===== src/rtl/branch_redirect_ctrl_if.sv =====
// Signal bundle between the EX-stage pipeline and the branch redirect controller.
// master drives EX operands and fetch/memory status; slave is the controller.
interface branch_redirect_ctrl_if #(
  parameter int CNT_W = 16
);
  logic             ex_valid;
  logic [2:0]       branch_sel;
  logic             eq;
  logic             lt;
  logic             ltu;
  logic [31:0]      target;
  logic             fetch_busy;
  logic             mem_stall;
  logic             cnt_clr;
  logic             pc_sel;
  logic [31:0]      pc_target;
  logic             flush_ifid;
  logic             flush_idex;
  logic             stall_req;
  logic             misalign;
  logic [CNT_W-1:0] br_cnt;
  logic [CNT_W-1:0] taken_cnt;

  modport master (
    output ex_valid, branch_sel, eq, lt, ltu, target, fetch_busy, mem_stall, cnt_clr,
    input  pc_sel, pc_target, flush_ifid, flush_idex, stall_req, misalign, br_cnt, taken_cnt
  );

  modport slave (
    input  ex_valid, branch_sel, eq, lt, ltu, target, fetch_busy, mem_stall, cnt_clr,
    output pc_sel, pc_target, flush_ifid, flush_idex, stall_req, misalign, br_cnt, taken_cnt
  );
endinterface


===== src/rtl/branch_redirect_ctrl.sv =====
// EX-stage branch resolver: issues a one-cycle registered PC redirect, flushes the
// wrong-path stages, holds the target while fetch is busy, and counts branches.
module branch_redirect_ctrl #(
  parameter int FLUSH_CYCLES = 2,
  parameter int CNT_W        = 16
) (
  input logic                   clk,
  input logic                   rst_n,
  branch_redirect_ctrl_if.slave bus
);
  localparam int FC_W = (FLUSH_CYCLES > 1) ? $clog2(FLUSH_CYCLES) : 1;
  localparam logic [FC_W-1:0] FC_LOAD = FC_W'(FLUSH_CYCLES - 1);

  typedef enum logic [1:0] {IDLE, PENDING, FLUSH} state_t;

  state_t           state, state_next;
  logic             pc_sel, pc_sel_next;
  logic [31:0]      pc_target, pc_target_next;
  logic [31:0]      held_target, held_target_next;
  logic             flush, flush_next;
  logic             misalign, misalign_next;
  logic [FC_W-1:0]  flush_cnt, flush_cnt_next;
  logic [CNT_W-1:0] br_cnt, taken_cnt;
  logic             taken, resolve, aligned, is_cond;

  always_comb begin
    taken = 1'b0;
    case (bus.branch_sel)
      3'd1:    taken = bus.eq;
      3'd2:    taken = !bus.eq;
      3'd3:    taken = bus.lt;
      3'd4:    taken = !bus.lt;
      3'd5:    taken = bus.ltu;
      3'd6:    taken = !bus.ltu;
      3'd7:    taken = 1'b1;
      default: taken = 1'b0;
    endcase
  end

  assign aligned = (bus.target[1:0] == 2'b00);
  assign is_cond = (bus.branch_sel != 3'd0) && (bus.branch_sel != 3'd7);
  assign resolve = bus.ex_valid && !bus.mem_stall && (state == IDLE) && (bus.branch_sel != 3'd0);

  always_comb begin
    state_next       = state;
    pc_sel_next      = 1'b0;
    pc_target_next   = pc_target;
    held_target_next = held_target;
    flush_next       = 1'b0;
    misalign_next    = 1'b0;
    flush_cnt_next   = flush_cnt;
    case (state)
      IDLE: begin
        if (resolve && taken) begin
          if (!aligned) begin
            misalign_next = 1'b1;
          end else if (!bus.fetch_busy) begin
            pc_sel_next    = 1'b1;
            pc_target_next = bus.target;
            flush_next     = 1'b1;
            flush_cnt_next = FC_LOAD;
            state_next     = FLUSH;
          end else begin
            held_target_next = bus.target;
            state_next       = PENDING;
          end
        end
      end
      PENDING: begin
        if (!bus.fetch_busy) begin
          pc_sel_next    = 1'b1;
          pc_target_next = held_target;
          flush_next     = 1'b1;
          flush_cnt_next = FC_LOAD;
          state_next     = FLUSH;
        end
      end
      FLUSH: begin
        // A frozen pipeline keeps the wrong-path instructions in place, so the count waits.
        flush_next = 1'b1;
        if (!bus.mem_stall) begin
          if (flush_cnt == '0) begin
            flush_next = 1'b0;
            state_next = IDLE;
          end else begin
            flush_cnt_next = flush_cnt - 1'b1;
          end
        end
      end
      default: state_next = IDLE;
    endcase
  end

  always_ff @(posedge clk or negedge rst_n) begin
    if (!rst_n) begin
      state       <= IDLE;
      pc_sel      <= 1'b0;
      pc_target   <= '0;
      held_target <= '0;
      flush       <= 1'b0;
      misalign    <= 1'b0;
      flush_cnt   <= '0;
    end else begin
      state       <= state_next;
      pc_sel      <= pc_sel_next;
      pc_target   <= pc_target_next;
      held_target <= held_target_next;
      flush       <= flush_next;
      misalign    <= misalign_next;
      flush_cnt   <= flush_cnt_next;
    end
  end

  always_ff @(posedge clk or negedge rst_n) begin
    if (!rst_n) begin
      br_cnt    <= '0;
      taken_cnt <= '0;
    end else if (bus.cnt_clr) begin
      br_cnt    <= '0;
      taken_cnt <= '0;
    end else if (resolve && is_cond) begin
      if (br_cnt != '1) br_cnt <= br_cnt + 1'b1;
      if (taken && (taken_cnt != '1)) taken_cnt <= taken_cnt + 1'b1;
    end
  end

  assign bus.stall_req  = rst_n && ((state == PENDING) ||
                                    (resolve && taken && aligned && bus.fetch_busy));
  assign bus.pc_sel     = pc_sel;
  assign bus.pc_target  = pc_target;
  assign bus.flush_ifid = flush;
  assign bus.flush_idex = flush;
  assign bus.misalign   = misalign;
  assign bus.br_cnt     = br_cnt;
  assign bus.taken_cnt  = taken_cnt;
endmodule


===== src/flat_wrapper.sv =====
// flat-port wrapper written by rule: the top's interface ports become plain ports
module branch_redirect_ctrl_flat 
#(
  parameter int FLUSH_CYCLES = 2,
  parameter int CNT_W        = 16
)
  (clk, rst_n, bus_ex_valid, bus_branch_sel, bus_eq, bus_lt, bus_ltu, bus_target, bus_fetch_busy, bus_mem_stall, bus_cnt_clr, bus_pc_sel, bus_pc_target, bus_flush_ifid, bus_flush_idex, bus_stall_req, bus_misalign, bus_br_cnt, bus_taken_cnt);
  branch_redirect_ctrl_if #(.CNT_W(CNT_W)) bus_i ();
  input logic clk;
  input logic rst_n;
  input wire logic [$bits(bus_i.ex_valid)-1:0] bus_ex_valid;
  input wire logic [$bits(bus_i.branch_sel)-1:0] bus_branch_sel;
  input wire logic [$bits(bus_i.eq)-1:0] bus_eq;
  input wire logic [$bits(bus_i.lt)-1:0] bus_lt;
  input wire logic [$bits(bus_i.ltu)-1:0] bus_ltu;
  input wire logic [$bits(bus_i.target)-1:0] bus_target;
  input wire logic [$bits(bus_i.fetch_busy)-1:0] bus_fetch_busy;
  input wire logic [$bits(bus_i.mem_stall)-1:0] bus_mem_stall;
  input wire logic [$bits(bus_i.cnt_clr)-1:0] bus_cnt_clr;
  output wire logic [$bits(bus_i.pc_sel)-1:0] bus_pc_sel;
  output wire logic [$bits(bus_i.pc_target)-1:0] bus_pc_target;
  output wire logic [$bits(bus_i.flush_ifid)-1:0] bus_flush_ifid;
  output wire logic [$bits(bus_i.flush_idex)-1:0] bus_flush_idex;
  output wire logic [$bits(bus_i.stall_req)-1:0] bus_stall_req;
  output wire logic [$bits(bus_i.misalign)-1:0] bus_misalign;
  output wire logic [$bits(bus_i.br_cnt)-1:0] bus_br_cnt;
  output wire logic [$bits(bus_i.taken_cnt)-1:0] bus_taken_cnt;
  assign bus_i.ex_valid = bus_ex_valid;
  assign bus_i.branch_sel = bus_branch_sel;
  assign bus_i.eq = bus_eq;
  assign bus_i.lt = bus_lt;
  assign bus_i.ltu = bus_ltu;
  assign bus_i.target = bus_target;
  assign bus_i.fetch_busy = bus_fetch_busy;
  assign bus_i.mem_stall = bus_mem_stall;
  assign bus_i.cnt_clr = bus_cnt_clr;
  assign bus_pc_sel = bus_i.pc_sel;
  assign bus_pc_target = bus_i.pc_target;
  assign bus_flush_ifid = bus_i.flush_ifid;
  assign bus_flush_idex = bus_i.flush_idex;
  assign bus_stall_req = bus_i.stall_req;
  assign bus_misalign = bus_i.misalign;
  assign bus_br_cnt = bus_i.br_cnt;
  assign bus_taken_cnt = bus_i.taken_cnt;
  branch_redirect_ctrl #(.FLUSH_CYCLES(FLUSH_CYCLES), .CNT_W(CNT_W)) u_core (.clk(clk), .rst_n(rst_n), .bus(bus_i));
endmodule

===== config.mk =====
export PLATFORM = ihp-sg13g2
export DESIGN_NAME = branch_redirect_ctrl_flat
export DESIGN_NICKNAME = d
export VERILOG_FILES = /design/src/rtl/branch_redirect_ctrl_if.sv /design/src/rtl/branch_redirect_ctrl.sv /design/src/flat_wrapper.sv
export SDC_FILE = /design/constraint.sdc
export NUM_CORES = 1
export LEC_CHECK = 0
export BUFFER_PORTS_ARGS = -buffer_cell sg13g2_buf_2
export CAP_MARGIN = 20
export CELL_PAD_IN_SITES_DETAIL_PLACEMENT = 0
export CELL_PAD_IN_SITES_GLOBAL_PLACEMENT = 1
export CORE_UTILIZATION = 45
export CTS_CLUSTER_DIAMETER = 150
export DETAILED_ROUTE_END_ITERATION = 10
export GPL_TIMING_DRIVEN = 0
export PLACE_DENSITY_LB_ADDON = 0.2
export RECOVER_POWER = 50
export SYNTH_ARGS = -nofsm -noshare
export SYNTH_HDL_FRONTEND = slang
export SYNTH_SLANG_ARGS = --single-unit

===== constraint.sdc =====
create_clock -name clk -period 1.8 [get_ports clk]
set_clock_uncertainty 0.05 [all_clocks]
set_input_delay 0.18 -clock clk [delete_from_list [all_inputs] [get_ports clk]]
set_output_delay 0.18 -clock clk [all_outputs]
set_load 0.05 [all_outputs]

# After elaboration in Yosys (flattened, before gate mapping)
# Cells that the tools add are included.
# word_totals
ff_bits	102
# classes
addsub	3
eq_ne	18
muxes	35
n_reduce_logical	29
# ops
operator	n
$mux 32	4
$mux 16	6
$pmux 32 s2	1
$add 16x1->16 const B	2
$ne 16x16->1 const B	2
$mux 1	13
$eq 3x3->1 const B	4
$mux 2	6
$logic_and 1x1->1	10
$ne 2x2->1 const B	5
$reduce_and 5->1	2
$reduce_and 4->1	2
$reduce_bool 2->1	4
$pmux 1 s7	1
$eq 3x2->1 const B	2
$pmux 1 s3	2
$pmux 2 s3	1
$reduce_bool 3->1	2
$logic_not 1->1	4
$logic_not 2->1	2
$reduce_and 2->1	2
$eq 3x1->1 const B	1
$ne 3x3->1 const B	1
$eq 2x1->1 const B	1
other kinds (5)	5

# Logic depth before layout (Yosys ltp)
# depth
word_depth	9
mapped_depth	9
depth_no_buf	6

# Least setup slack after synthesis
# Ideal clock, no wire load.
# synth_timing
path_kind	input to output
startpoint	input port bus_branch_sel[2]
endpoint	output port bus_stall_req
arrival_ps	1382
required_time_ps	1570
path_slack_ps	188
cell_stages	9
n_path_buf	3
path_cell_list	buf_16 -> nand2b_2 -> nand3b_1 -> a221oi_1 -> nand2_2 -> or3_1 -> buf_8 -> buf_16 -> a21oi_1
# synth_between
elab_chain_cells	7
word_cells_on_any_way	15
classes_between	eq/ne (7); mux (1); reduce/logical (7)
# synth_rtl
element	line_no	text
from (decl)	flat_wrapper.sv:12	input wire logic [$bits(bus_i.branch_sel)-1:0] bus_branch_sel;
$eq 3x3->1 (tied with other cells)	branch_redirect_ctrl.sv:28	case (bus.branch_sel)
$pmux 1 s7 or $logic_and 1x1->1 (tied branches)	branch_redirect_ctrl.sv:28, branch_redirect_ctrl.sv:42	
$logic_and 1x1->1 (*) (3 in a row)	branch_redirect_ctrl.sv:128	(resolve && taken && aligned && bus.fetch_busy));
$logic_or 1x1->1 (*)	branch_redirect_ctrl.sv:127	assign bus.stall_req = rst_n && ((state == PENDING) ||
$logic_and 1x1->1 (*)	branch_redirect_ctrl.sv:127	
to (decl)	flat_wrapper.sv:24	output wire logic [$bits(bus_i.stall_req)-1:0] bus_stall_req;
# Mark *: on every way between the ends. The rest lies on a longest branch, timed or not.

# Worst setup path after layout
# layout_timing
startpoint	register u_core.state[1]
endpoint	output port bus_stall_req
# layout_between
elab_chain_cells	8
word_cells_on_any_way	9
classes_between	eq/ne (1); reduce/logical (8)
# layout_rtl
element	line_no	text
from (decl)	branch_redirect_ctrl.sv:16	state_t state, state_next;
from (signal assigned)	branch_redirect_ctrl.sv:104	state <= state_next;
$logic_not 2->1	branch_redirect_ctrl.sv:42	assign resolve = bus.ex_valid && !bus.mem_stall && (state == IDLE) && (bus.branch_sel != 3'd0);
$logic_and 1x1->1 (2 in a row)	branch_redirect_ctrl.sv:42	
$logic_and 1x1->1 (3 in a row)	branch_redirect_ctrl.sv:128	
$logic_or 1x1->1 (*)	branch_redirect_ctrl.sv:127	
$logic_and 1x1->1 (*)	branch_redirect_ctrl.sv:127	
# Marked as above.

==> impl_metrics.py <==
metrics = {
    "floorplanning": {
        "dieHeight_um": 177,
        "die-area_um2": 31400,
        "initial_utilization": 0.460,
        "io-pin-count": 113,
        "core_um2": 19800,
        "die_w_um": 177,
        "num_rows": 37,
        "tap_cells": 0,
    },
    "cells_and_area": {
        "drive_above_1_share": 0.193,
        "n_fill_cell": 1074,
        "syn_to_final_growth_pct": 24.3,
        "nNetsFinal": 652,
        "antennaDiodeCount": 0,
    },
    "setup_path": {
        "end_kind": "output port",
        "r2r_cells": 11,
        "cp-start-kind": "flop",
        "path_class": "flop to output port",
        "critical_path_peak_fanout": 8,
        "required_ps": 1570,
        "cp_data_arrival_time_ps": 1520,
    },
    "sta": {
        "rsz0062_at_grt": "yes",
        "finalHoldViolCount": 0,
        "whs_ps": 33.4,
        "slew_violations": 0,
        "worst_pin_slew_ps": 279,
        "slew_headroom": 0.889,
        "fin_crit_ps": 1750,
        "drv_fanout": 1,
        "fmaxAchievable_mhz": 572,
        "fin_crit_sh": 0.971,
        "finalSetupViolCount": 0,
    },
    "detailed_routing": {
        "ant_nets": 0,
        "route.detailed.drc": 0,
        "wirelength_um": 17300,
        "wl_per_cell_um": 28.1,
        "route.top_layer_used": "Metal4",
        "first_pass_iters": 4,
        "num_vias": 3576,
        "drtIter0Drc": 171,
        "wl_metal4_um": 99,
        "metal3RoutedLength_um": 7860,
        "viasPerCell": 5.81,
        "wl_metal2_um": 9370,
    },
    "yosys": {
        "postSynthAreaPerCell_um2": 21.3,
        "postSynthCellCount": 427,
        "yosys_warnings": 1,
        "synth-seq-cells": 102,
        "synthTopCellsByArea": "dfrbpq_1, mux2_1, nor2_1, xnor2_1, buf_16",
        "synth_most_common_cell": "dfrbpq_1",
        "seq_area_frac_synth": 0.548,
        "yosys-top-cells-count": "dfrbpq_1, mux2_1, nor2_1",
        "synthesis.nets": 471,
        "synth_top_area_frac": 0.548,
        "yosys.area.top_type": "dfrbpq_1",
        "syn_area_um2": 9110,
        "synth_cell_types": 35,
        "synthFlopType": "dfrbpq_1",
    },
    "flow_run": {
        "max-cap-violations": 0,
    },
    "clock_network": {
        "clk-insertion-delay-late_ps": 290,
        "cts_root_buf": "buf_8",
        "cts_made_buffers": 17,
        "htree_levels": 4,
        "numClockSinks": 102,
        "cts.path.max_buffers": 2,
        "cts_tree": "done",
        "clkSlewWorstSetupHoldPaths_ps": 30,
    },
    "worst_hold_path": {
        "hold_depth": 2,
        "min_path_type": "primary input to flop",
    },
    "grt": {
        "grt-ovfl-total": 0,
        "grt_pass1_vias": 3953,
        "grt_start_max_net_pins": 17,
        "antenna_found_initial": 0,
        "grt_pass1_wl_um": 27100,
        "track_usage": 0.0758,
    },
    "placed_design": {
        "dpl.hpwl_um": 13200,
        "gp_congestion": 0.522,
        "io_buffers": 108,
    },
    "power": {
        "power_density_nw_per_um2": 582,
        "total_power_mw": 6.59,
        "peakVddDrop_mv": 6.33,
        "power_leakage_nw": 604,
    },
    "run_status": {
        "violations": "max-fanout violations",
        "status": "complete, but fails checks",
    },
}
==> worst max-delay path, stage by stage, from the launching register on <==
cell and delay (ps):
dfrbpq_2 190, nor2_2 80, nand3_1 90, a221oi_1 120
buf_1 110, nand2_2 50, or3_1 170, buf_8 90
buf_16 70, buf_16 70, a21oi_2 80, buf_8 100
==> final timing paths <==
kind | start | to | slack [ps]
setup / recovery | u_core.state[1]$_DFFE_PN0P_ | bus_stall_req | 50
hold / removal | bus_target[21] | u_core.bus.pc_target[21]$_DFFE_PN0P_ | 30
setup reg to reg | u_core.state[1]$_DFFE_PN0P_ | u_core.held_target[16]$_DFFE_PN0P_ | 110
hold reg to reg | u_core.held_target[1]$_DFFE_PN0P_ | u_core.held_target[1]$_DFFE_PN0P_ | 220
max in group asynchronous | rst_n | u_core.bus.pc_target[25]$_DFFE_PN0P_ | 880
min in group asynchronous | rst_n | u_core.held_target[19]$_DFFE_PN0P_ | 250
==> cells by family (layout without fill, tap and decap cells) <==
logic type / count (synthesis) / after routing / synth area share
XOR/XNOR: 14 / 14 / 0.0223
AO/OA/AOI/OAI: 25 / 25 / 0.0287
AND/OR/NAND/NOR: 136 / 136 / 0.137
multiplexers: 101 / 101 / 0.202
buffers and inverters: 49 / 238 / 0.0621
flip-flops: 102 / 102 / 0.548
==> repair_timing <==
item / in CTS / in global routing
pin swaps: 2 / 4
endpoints found under the setup margin: 1 / 47
setup buffers: 9 / 12
hold endpoints to repair: 1 / 1
resized for setup: 11 / 9
hold buffers: 1 / 1
==> layer usage <==
metal,GRT usage,up-vias
Metal1,-,1921
Metal2,0.184,1634
Metal3,0.125,21
Metal4,0,0
Metal5,0,-
==> where the power goes <==
part	internal (mW)	switching, mW
Combinational	0.371	0.537
Sequential	3.53	0.110
Clock	1.35	0.696
Total	5.24	1.34
==> cells in the final DEF (no fill, tap or decap), drive strengths merged, types with 4 or more instances in the layout <==
cell | synthesis | layout
or3 | 4 | 4
nand3 | 16 | 16
nand2b | 9 | 9
inv | 18 | 28
nor3 | 10 | 10
nor2 | 40 | 40
buf | 31 | 208
mux2 | 101 | 101
xnor2 | 13 | 13
o21ai | 7 | 7
nand2 | 9 | 9
dfrbpq | 102 | 102
and2 | 7 | 7
a21oi | 11 | 11
or2 | 4 | 4
nor4 | 4 | 4
and4 | 6 | 6
nor2b | 13 | 13
nand4 | 10 | 10
==> per-stage QoR <==
stage | TNS, ps | area (um2) | utilization | worst slack [ps] | cells
finish | 0 | 11300 | 0.572 | 52.6 | 616
global route | -123 | 11300 | 0.572 | -77.6 | 616
floorplan | 0 | 9110 | - | 188 | 427
global placement | -62.0 | 10100 | 0.510 | -62.0 | 535
detailed placement | -611 | 10300 | 0.522 | -162 | 568
CTS | -8.36 | 11300 | 0.569 | -8.36 | 605
==> state kept, by name, indices dropped and copies added (netlist names) <==
signal,cells
u_core.held_target,32
u_core.bus.pc_sel,1
u_core.bus.misalign,1
u_core.flush_cnt,1
u_core.bus.br_cnt,16
u_core.bus.pc_target,32
u_core.bus.flush_idex,1
u_core.state,2
u_core.bus.taken_cnt,16
==> final cells by class <==
cell class / instances / area (um2) / area share
Sequential cell: 102 / 5000 / 0.441
Multi-Input combinational cell: 276 / 3560 / 0.314
Timing Repair Buffer: 163 / 1410 / 0.125
Clock buffer: 17 / 749 / 0.0662
Buffer: 30 / 454 / 0.0400
Inverter: 18 / 98.0 / 0.00865
Clock inverter: 10 / 54.4 / 0.00481
Note: power is estimated with default switching activity, not from simulation.
